### src/rtl/uart_arb_pkg.sv
// Shared types for the UART register-write arbiter: FSM states, requester ids,
// register select encodings and a small requester helper.
package uart_arb_pkg;

  typedef enum logic [1:0] {
    IDLE    = 2'd0,
    WRITE   = 2'd1,
    RELEASE = 2'd2
  } arb_state_t;

  typedef enum logic {
    REQ_CPU = 1'b0,
    REQ_RX  = 1'b1
  } req_id_t;

  localparam logic REG_CTRL = 1'b0;
  localparam logic REG_DATA = 1'b1;

  // The requester that is not the given one.
  function automatic req_id_t other_id(input req_id_t id);
    return (id == REQ_CPU) ? REQ_RX : REQ_CPU;
  endfunction

endpackage

### src/rtl/uart_rr_arb2.sv
// Two-way round-robin picker. Purely combinational; the caller keeps the
// last_grant register. On a tie the requester that did not win last time wins.
module uart_rr_arb2
  import uart_arb_pkg::*;
(
  input  logic    cpu_req_i,
  input  logic    rx_req_i,
  input  req_id_t last_grant_i,
  output logic    valid_o,
  output req_id_t winner_o
);

  // Pick a winner among the active requests.
  always_comb begin
    valid_o  = cpu_req_i | rx_req_i;
    winner_o = REQ_CPU;
    if (cpu_req_i && rx_req_i) begin
      winner_o = other_id(last_grant_i);
    end else if (rx_req_i) begin
      winner_o = REQ_RX;
    end else begin
      winner_o = REQ_CPU;
    end
  end

endmodule

### src/rtl/uart_reg_wr_arbiter.sv
// UART register-write arbiter: serialises CPU and RX writes onto one registered
// write strobe with 4-phase req/ack handshakes and round-robin tie breaking.
// Optional feature: define UART_ARB_CONFLICT_CNT_EN to add a saturating count
// of IDLE cycles in which both requesters were asking (conflict_cnt_o).
module uart_reg_wr_arbiter
  import uart_arb_pkg::*;
#(
  parameter int DATA_W = 8
`ifdef UART_ARB_CONFLICT_CNT_EN
  ,
  parameter int CNT_W  = 16
`endif
) (
  input  logic              clk_i,
  input  logic              rst_n_i,
  input  logic              cpu_req_i,
  input  logic              cpu_sel_i,
  input  logic [DATA_W-1:0] cpu_data_i,
  output logic              cpu_ack_o,
  input  logic              rx_req_i,
  input  logic              rx_sel_i,
  input  logic [DATA_W-1:0] rx_data_i,
  output logic              rx_ack_o,
  output logic              wr_en_o,
  output logic              wr_sel_o,
  output logic [DATA_W-1:0] wr_data_o,
  output logic              busy_o
`ifdef UART_ARB_CONFLICT_CNT_EN
  ,
  output logic [CNT_W-1:0]  conflict_cnt_o
`endif
);

  arb_state_t        state_q, state_d;
  req_id_t           last_grant_q, last_grant_d;
  req_id_t           win_q, win_d;
  logic              sel_q, sel_d;
  logic [DATA_W-1:0] data_q, data_d;
  logic              wr_en_q, wr_en_d;
  logic              cpu_ack_q, cpu_ack_d;
  logic              rx_ack_q, rx_ack_d;
  logic              busy_q, busy_d;

  logic              arb_valid_s;
  req_id_t           arb_winner_s;
  logic              winner_req_s;

  uart_rr_arb2 u_rr_arb2 (
    .cpu_req_i    (cpu_req_i),
    .rx_req_i     (rx_req_i),
    .last_grant_i (last_grant_q),
    .valid_o      (arb_valid_s),
    .winner_o     (arb_winner_s)
  );

  // Next state, grant capture and registered-output next values.
  always_comb begin
    state_d      = state_q;
    last_grant_d = last_grant_q;
    win_d        = win_q;
    sel_d        = sel_q;
    data_d       = data_q;
    winner_req_s = (win_q == REQ_CPU) ? cpu_req_i : rx_req_i;

    case (state_q)
      IDLE: begin
        if (arb_valid_s) begin
          state_d      = WRITE;
          win_d        = arb_winner_s;
          last_grant_d = arb_winner_s;
          if (arb_winner_s == REQ_CPU) begin
            sel_d  = cpu_sel_i;
            data_d = cpu_data_i;
          end else begin
            sel_d  = rx_sel_i;
            data_d = rx_data_i;
          end
        end else begin
          state_d = IDLE;
        end
      end
      WRITE: begin
        state_d = RELEASE;
      end
      RELEASE: begin
        if (!winner_req_s) begin
          state_d = IDLE;
        end else begin
          state_d = RELEASE;
        end
      end
      default: begin
        state_d = IDLE;
      end
    endcase

    // Outputs are registered from the next state so the strobe and ack
    // appear in the cycle right after the grant edge.
    wr_en_d   = (state_d == WRITE);
    cpu_ack_d = wr_en_d && (win_d == REQ_CPU);
    rx_ack_d  = wr_en_d && (win_d == REQ_RX);
    busy_d    = (state_d != IDLE);
  end

  // State, grant and output registers; reset discards any in-flight write.
  always_ff @(posedge clk_i or negedge rst_n_i) begin
    if (!rst_n_i) begin
      state_q      <= IDLE;
      last_grant_q <= REQ_RX;
      win_q        <= REQ_CPU;
      sel_q        <= REG_CTRL;
      data_q       <= {DATA_W{1'b0}};
      wr_en_q      <= 1'b0;
      cpu_ack_q    <= 1'b0;
      rx_ack_q     <= 1'b0;
      busy_q       <= 1'b0;
    end else begin
      state_q      <= state_d;
      last_grant_q <= last_grant_d;
      win_q        <= win_d;
      sel_q        <= sel_d;
      data_q       <= data_d;
      wr_en_q      <= wr_en_d;
      cpu_ack_q    <= cpu_ack_d;
      rx_ack_q     <= rx_ack_d;
      busy_q       <= busy_d;
    end
  end

  assign wr_en_o   = wr_en_q;
  assign cpu_ack_o = cpu_ack_q;
  assign rx_ack_o  = rx_ack_q;
  assign wr_sel_o  = sel_q;
  assign wr_data_o = data_q;
  assign busy_o    = busy_q;

`ifdef UART_ARB_CONFLICT_CNT_EN
  logic [CNT_W-1:0] cnt_q, cnt_d;

  // Saturating count of IDLE cycles with both requests asserted.
  always_comb begin
    cnt_d = cnt_q;
    if ((state_q == IDLE) && cpu_req_i && rx_req_i && (cnt_q != {CNT_W{1'b1}})) begin
      cnt_d = cnt_q + {{(CNT_W-1){1'b0}}, 1'b1};
    end else begin
      cnt_d = cnt_q;
    end
  end

  // Conflict counter register, cleared only by reset.
  always_ff @(posedge clk_i or negedge rst_n_i) begin
    if (!rst_n_i) begin
      cnt_q <= {CNT_W{1'b0}};
    end else begin
      cnt_q <= cnt_d;
    end
  end

  assign conflict_cnt_o = cnt_q;
`endif

endmodule
### config.mk
export PLATFORM = asap7
export DESIGN_NAME = uart_reg_wr_arbiter
export DESIGN_NICKNAME = d
export VERILOG_FILES = /design/src/rtl/uart_arb_pkg.sv /design/src/rtl/uart_rr_arb2.sv /design/src/rtl/uart_reg_wr_arbiter.sv
export SDC_FILE = /design/constraint.sdc
export NUM_CORES = 1
export LEC_CHECK = 0
export BUFFER_PORTS_ARGS = -buffer_cell BUFx2_ASAP7_75t_R
export CAP_MARGIN = 20
export CELL_PAD_IN_SITES_DETAIL_PLACEMENT = 1
export CELL_PAD_IN_SITES_GLOBAL_PLACEMENT = 1
export CORE_UTILIZATION = 39
export CORNER = WC
export CTS_CLUSTER_SIZE = 25
export DETAILED_ROUTE_END_ITERATION = 6
export PLACE_DENSITY_LB_ADDON = 0.1
export REMOVE_ABC_BUFFERS = 1
export SYNTH_ARGS = -nofsm -noshare
export SYNTH_HDL_FRONTEND = slang
export SYNTH_SLANG_ARGS = --single-unit
export TNS_END_PERCENT = 1
### constraint.sdc
# times in ps, capacitances in fF
create_clock -name clk_i -period 755 [get_ports clk_i]
set_input_delay 151 -clock clk_i [delete_from_list [all_inputs] [get_ports clk_i]]
set_output_delay 151 -clock clk_i [all_outputs]
set_load 5 [all_outputs]
Yosys cells after proc, flatten, opt, wreduce, memory -nomap -nowiden. Cells that the tools add are included.

Flip-flop bits (word level): 17. Bits of input ports: 22. Output and inout bits: 13. Logic and storage cells: 31.

Equality and inequality tests: 3. Multiplexer cells: 11. Bitwise operators: 2. Reductions and logical operators: 6.

Operators by type and width (number): $mux W1 (8); $mux W8 (1); $pmux W2 S3 (1); $eq A2 B1 Y1 const B (2); $logic_and A1 B1 Y1 (3); $eq A2 B2 Y1 const B (1); $logic_not A2 Y1 (1); $mux W2 (1); $reduce_and A2 Y1 (1); $reduce_bool A2 Y1 (1); $not A1 Y1 (1); $or A1 B1 Y1 (1).

Longest topological paths before layout. Gate-level depths: netlist (run 1).

Depth in word-level cells: 6. Gate-level depth with buffers: 4. Gate-level depth less buffers: 3.

Modules after synthesis. Synthesis (run 1) repeated with hierarchy kept, for this count alone.

Cell total of the unflattened synthesis: 88. Area, all modules: 12.014 um^2.

By module, submodules not included: uart_reg_wr_arbiter (times used 1, cells each 85, area an instance 11.751 um^2, sequential area each 6.065 um^2); uart_rr_arb2 (times used 1, cells each 3, area an instance 0.262 um^2, sequential area each 0.000 um^2).

Worst setup path before layout (run 1). No wires, ideal clock.

Path type: input-to-reg. From: input port cpu_req_i. To: register data_q[0] (netlist: wr_data_o[0]). Setup time: 35.3 ps. Arrival: 295.6 ps. Data required time: 719.7 ps. Slack: 424.1 ps. Cell stages on the path: 4. Path buffers: 1. Cell sequence: OR2x2 > NAND2x1 > BUFx2 > AO222x2.

Word-level cells in the longest chain between the ends: 3. Elaborated cells on any way between the ends: 5. Classes of those cells: mux: 2; bitwise: 1; reduce/logical: 2.

RTL lines: start, declared (RTL line uart_reg_wr_arbiter.sv:16) `input logic cpu_req_i,`; $logic_and A1 B1 Y1 (RTL line uart_rr_arb2.sv:17) `if (cpu_req_i && rx_req_i) begin`; $mux W1 (RTL line uart_rr_arb2.sv:17); $mux W8 (RTL line uart_reg_wr_arbiter.sv:71) `if (arb_winner_s == REQ_CPU) begin`; end signal, assigned (RTL line uart_reg_wr_arbiter.sv:112) `data_q <= {DATA_W{1'b0}};`; end signal, assigned (RTL line uart_reg_wr_arbiter.sv:122) `data_q <= data_d;`; end, declared (RTL line uart_reg_wr_arbiter.sv:38) `logic [DATA_W-1:0] data_q, data_d;`.

Parallel ways exist; a longest one is shown, timed or not. A chain may end at the register's enable or synchronous reset.

Final worst setup path (run 1).
From: register wr_en_q (netlist: wr_en_o). To: output port wr_en_o.

RTL lines: start, declared (RTL line uart_reg_wr_arbiter.sv:39) `logic wr_en_q, wr_en_d;`; start signal, assigned (RTL line uart_reg_wr_arbiter.sv:123) `wr_en_q <= wr_en_d;`; end, declared (RTL line uart_reg_wr_arbiter.sv:24) `output logic wr_en_o,`.

No word-level cell between the ends.

==> results of run 1 <==
[report_power, final]
part / switching (W) / internal (W) / leakage, nW
Combinational: 0.0000302 / 0.0000236 / 72.8
Clock: 0.00000569 / 0.00000321 / 2.83
Sequential: 0.00000362 / 0.0000328 / 36.8
[cell usage in the layout, fill, tap and decap left out]
master / instances
BUFx2: 37
AND2x2: 1
TIEHIx1: 16
AO221x2: 1
INVx1: 19
DFFASRHQNx1: 16
OR2x2: 2
OA211x2: 3
AO21x1: 3
AO222x2: 9
AND2x4: 1
NAND2x1: 1
[sequential cells by signal (all words and copies together), names as in the netlist]
| signal | count |
|---|---|
| win_q | 1 |
| wr_data_o | 8 |
| wr_sel_o | 1 |
| wr_en_o | 1 |
| state_q | 1 |
| busy_o | 1 |
| last_grant_q | 1 |
| rx_ack_o | 1 |
| cpu_ack_o | 1 |
[layer usage]
layer	vias up	wire, um	part of all wire, %
M1	287	-	-
M5	0	14	6.4
M4	18	25	11
M6	0	0	0
M2	408	79	36
M3	60	99	45
M7	-	0	0
[worst min path at each step]
stage / startpoint / to
CTS: rst_n_i / wr_data_o[0]
floorplan: win_q / win_q
global placement: win_q / win_q
finish: rst_n_i / state_q[1]
global route: rst_n_i / wr_data_o[0]
detailed placement: win_q / win_q
[final cells by class]
type,instances,area [um^2]
Inverter,19,0.831
Sequential cell,16,6.07
Timing Repair Buffer,34,2.48
Fill cell,196,10.2
Multi-Input combinational cell,21,2.84
Tie cell,16,0.700
Clock buffer,3,0.219
Tap cell,36,1.05
[per-stage QoR]
stage	setup WS, ps	power, W	cells	cell area (um^2)
after floorplan	430	0.0000776	72	10.4
after global placement	379	0.0000906	142	14.0
after detailed placement	377	0.0000914	142	14.0
after CTS	358	0.000100	145	14.2
after global routing	353	0.000103	145	14.2
final	360	0.0000993	145	14.2
[logic make-up after synthesis]
group	Yosys count
buffers and inverters	22
AO/OA/AOI/OAI	16
flip-flops	16
AND/OR/NAND/NOR	5
other	1
==> flow_metrics.py, run 1 <==
metrics = {
    "run_status": {
        "status": "complete, no violations",
    },
    "finish": {
        "layout.nets": 133,
        "antenna_cells": 0,
        "area_delta_synth_final_pct": 39.8,
        "fin_util_pct": 58.1,
        "layout-drive-gt1-share_pct": 49.5,
    },
    "floorplan": {
        "die-height_um": 7.10,
        "coreArea_um2": 24.4,
        "ios": 35,
        "initial_core_util_pct": 41.6,
        "rows": 18,
        "design.die.area_um2": 50.4,
        "die_w_um": 7.10,
    },
    "drt": {
        "vias_per_cell": 5.33,
        "drc": 0,
        "via_count": 773,
        "totalWireLength_um": 218,
        "first_pass_iters": 2,
        "drt_iter0_markers": 32,
        "ant_nets": 0,
        "post_drt_wl_per_cell_um": 1.50,
    },
    "yosys": {
        "syn_inst": 60,
        "yosys_warnings": 1,
        "synth-main-ff-cell": "DFFASRHQNx1",
        "ys_ff_latch": 16,
        "post-synth-top-count-cell": "INVx1",
        "synth_area_leaders": "DFFASRHQNx1 (60%), AO222x2 (16%), INVx1 (8.2%)",
        "synth_comb_area_leader": "compound AO/OA/AOI/OAI gates",
        "yosys.area_share.simple_pct": 4.89,
        "postSynth.asyncResetShare_pct": 100,
        "yosysTopAreaCellShare_pct": 59.8,
        "avgSynthCellArea_um2": 0.169,
        "synth_common_cells": "INVx1 (19), DFFASRHQNx1 (16), AO222x2 (9)",
        "synth_top_area_cell": "DFFASRHQNx1",
        "yosysSeqAreaShare_pct": 59.8,
        "synth_compound_area_share_pct": 23.1,
        "ys_types": 13,
        "synth_fa_ha_area_share_pct": 0,
        "syn_area_um2": 10.1,
        "synth_xor_area_share_pct": 0,
    },
    "timing": {
        "max_freq_mhz": 2530,
        "finalCriticalPeriod_ps": 395,
        "finalMaxSlewViolations": 0,
        "worst_pin_slew_ps": 126,
        "final-hold-violation-count": 0,
        "finalCritPeriodShare_pct": 52.3,
        "finClkSkew_ps": 3.92,
        "holdWs_ps": 90.8,
        "relSlewSlack_pct": 60.6,
        "setup_viol": 0,
        "rsz0062_at_grt": "no",
        "setup_tns_ps": 0,
    },
    "critical_path": {
        "worst-path-stages": 2,
        "critPathLaunchType": "flip-flop",
        "rr_worst_depth": 3,
        "cpPeakStageDelay_ps": 109,
        "path_max_fanout": 3,
        "arrival_ps": 244,
        "cp_top_family": "flip-flops",
        "r2r_end": "wr_data_o[1]",
        "cp_cell_sequence": "INVx1 -> BUFx2",
        "r2r-start": "state_q[1]",
        "crit_end": "wr_en_o",
        "slowest_stage": "DFFASRHQNx1",
        "critical_path.startpoint": "wr_en_o",
        "critical_path_class": "flip-flop to primary output",
        "cp_num_buf_inv": 2,
        "rrSetupSlack_ps": 440,
        "cp-end-kind": "primary output",
        "cp.required_ps": 604,
    },
    "clock_network": {
        "ctsHoldBuffers": 0,
        "cts_buffer_depth": 2,
        "cts_tree": "built",
        "cts-htree-levels": 1,
        "clkTransAtPathRegs_ps": 40,
        "cts_buffers": 3,
        "clk_latency_ps": 62,
        "cts_root_buf": "BUFx2",
        "cts_resized": 0,
        "postCtsSetupBuffers": 0,
        "cts.sinks": 16,
    },
    "global_route": {
        "use_m4_pct": 3.17,
        "grt_pass1_vias": 802,
        "grt_max_degree": 17,
        "m3_usage_pct": 11.1,
        "grt_util_all_layers_pct": 5.73,
        "grt_pass1_wl_um": 359,
        "busiest_layer": "M3",
        "use_m2_pct": 11.1,
        "grt-ovfl-total": 0,
    },
    "job": {
        "maxCapViolCount": 0,
    },
    "power": {
        "power_density_mw_per_mm2": 7000,
        "vdd_ir_drop_max_uv": 2270,
        "leakagePower_nw": 112,
    },
    "placement": {
        "detailedPlacementHpwl_um": 175,
        "gp_congestion": 0.478,
        "port_buffers": 34,
    },
    "hold_path": {
        "min_path_type": "input port to asynchronous set/reset pin",
    },
}
(Power assumes the default switching activity.)
==> run 2, diff against run 1 <==
Settings changed: CORE_UTILIZATION 39 to 36.
Clock period 755 ps to 390 ps, I/O delays scaled along.
==> run 2 against run 1 <==
Effect of this change: die area is 6.0% higher; final area rose by 0.41%; core utilization down 5.1 points; non-clock buffer count did not move; total power grew 93%; sequential cell count did not move; hold slack got worse by 71 ps.
==> flow_metrics.py, run 2 (synthesized netlist as in run 1, its figures left out) <==
metrics = {
    "global_route": {
        "grt_pass1_vias": 858,
        "grt_util_all_layers_pct": 5.47,
        "grt_max_degree": 17,
        "grt-ovfl-total": 0,
        "grt_pass1_wl_um": 361,
    },
    "drt": {
        "vias_per_cell": 5.17,
        "drt_iter0_markers": 22,
        "via_count": 760,
        "ant_nets": 0,
        "first_pass_iters": 2,
        "drc": 0,
        "post_drt_wl_per_cell_um": 1.47,
        "totalWireLength_um": 216,
    },
    "clock_network": {
        "cts_tree": "built",
        "cts_resized": 0,
        "postCtsSetupBuffers": 0,
        "clkTransAtPathRegs_ps": 40,
        "cts-htree-levels": 1,
        "cts_buffer_depth": 2,
        "clk_latency_ps": 62,
        "cts_buffers": 3,
        "cts.sinks": 16,
        "ctsHoldBuffers": 0,
        "cts_root_buf": "BUFx2",
    },
    "critical_path": {
        "arrival_ps": 244,
        "rr_worst_depth": 3,
        "path_max_fanout": 3,
        "r2r_end": "wr_data_o[3]",
        "rrSetupSlack_ps": 78,
        "crit_end": "wr_en_o",
        "cp.required_ps": 312,
        "r2r-start": "state_q[1]",
        "critical_path_class": "flip-flop to primary output",
        "critical_path.startpoint": "wr_en_o",
        "cp-end-kind": "primary output",
        "critPathLaunchType": "flip-flop",
    },
    "timing": {
        "finalMaxSlewViolations": 0,
        "final.setup.worst_slack_ps": 68.3,
        "holdWs_ps": 19.7,
        "finalCriticalPeriod_ps": 322,
        "setup_tns_ps": 0,
        "setup_viol": 0,
        "finalCritPeriodShare_pct": 82.5,
        "max_freq_mhz": 3110,
        "relSlewSlack_pct": 61.0,
        "final-hold-violation-count": 0,
        "rsz0062_at_grt": "no",
        "worst_pin_slew_ps": 125,
        "finClkSkew_ps": 4.75,
    },
    "power": {
        "internal-power_w": 0.000115,
        "combPwrFrac_pct": 54.3,
        "sw_frac_of_total_pct": 39.8,
        "power_density_mw_per_mm2": 13500,
        "pwr-share-clk_pct": 9.0,
        "power_switching_w": 0.0000762,
        "seq_power_share_pct": 36.8,
        "vdd_ir_drop_max_uv": 4770,
        "leakagePower_nw": 112,
    },
    "finish": {
        "layout.nets": 133,
        "layout-drive-gt1-share_pct": 49.5,
        "largest_reg_flops": 8,
        "antenna_cells": 0,
        "fill_cells": 199,
        "area_delta_synth_final_pct": 40.4,
        "layout_common_cells": "BUFx2 (37), INVx1 (19), DFFASRHQNx1 (16), TIEHIx1 (16), AO222x2 (9)",
        "layout_commonest_cell": "BUFx2",
    },
    "floorplan": {
        "initial_core_util_pct": 37.8,
        "rows": 19,
        "coreArea_um2": 26.9,
        "die-height_um": 7.31,
        "die_w_um": 7.31,
        "ios": 35,
        "design.die.area_um2": 53.4,
    },
    "placement": {
        "port_buffers": 34,
        "pre_cts_slack_ps": 80.9,
        "detailedPlacementHpwl_um": 172,
        "gp_congestion": 0.483,
    },
    "run_status": {
        "status": "complete, no violations",
    },
    "hold_path": {
        "min_path_type": "input port to asynchronous set/reset pin",
    },
    "job": {
        "maxCapViolCount": 0,
    },
}
-- run 2: stage by stage --
stage	utilization [%]	cell area, um^2	power, W	cells
final	53.0	14.2	0.000192	147
after global routing	53.0	14.2	0.000200	147
after CTS	53.0	14.2	0.000194	147
after detailed placement	52.2	14.0	0.000177	144
after global placement	52.2	14.0	0.000176	144
after floorplan	-	10.4	0.000150	72
-- run 2: layout make-up --
class	instances	area, um^2	area share [%]
timing repair buffer	34	2.48	17.4
tie	16	0.700	4.91
inverter	19	0.831	5.83
multi-input combinational	21	2.84	20.0
tap	38	1.11	7.78
sequential	16	6.07	42.6
clock buffer	3	0.219	1.54
-- run 2: how the worst min path moves through the flow --
stage | end | slack [ps] | depth (start not counted)
finish | wr_en_o | 20 | 1
global route | wr_data_o[4] | 20 | 1
CTS | wr_en_o | 20 | 1
detailed placement | wr_en_o | 100 | 1
global placement | state_q[1] | 100 | 1
floorplan | last_grant_q | 35 | 0
-- run 2: worst max-delay path, cell delays in order, from the launching register on --
cell and delay, ps:
DFFASRHQNx1 108, INVx1 26, BUFx2 46
-- run 2: metal layers --
layer  vias up  wire [um]  global-route usage [%]
M7           -          0                       0
M6           0          0                       0
M5           0         16                    2.82
M4          20         25                    2.92
M3          50        100                    11.2
M2         403         74                    10.1
M1         287          -                       -
-- run 2: power by group through the flow --
| stage | clock [W] | sequential, W | combinational, W |
|---|---|---|---|
| 3_5_place_dp | 0 | 0.0000717 | 0.000105 |
| 5_1_grt | 0.0000190 | 0.0000715 | 0.000110 |
| 4_1_cts | 0.0000177 | 0.0000707 | 0.000105 |
| 6_report | 0.0000172 | 0.0000705 | 0.000104 |
| 2_1_floorplan | 0 | 0.0000707 | 0.0000795 |
| 3_3_place_gp | 0 | 0.0000716 | 0.000104 |
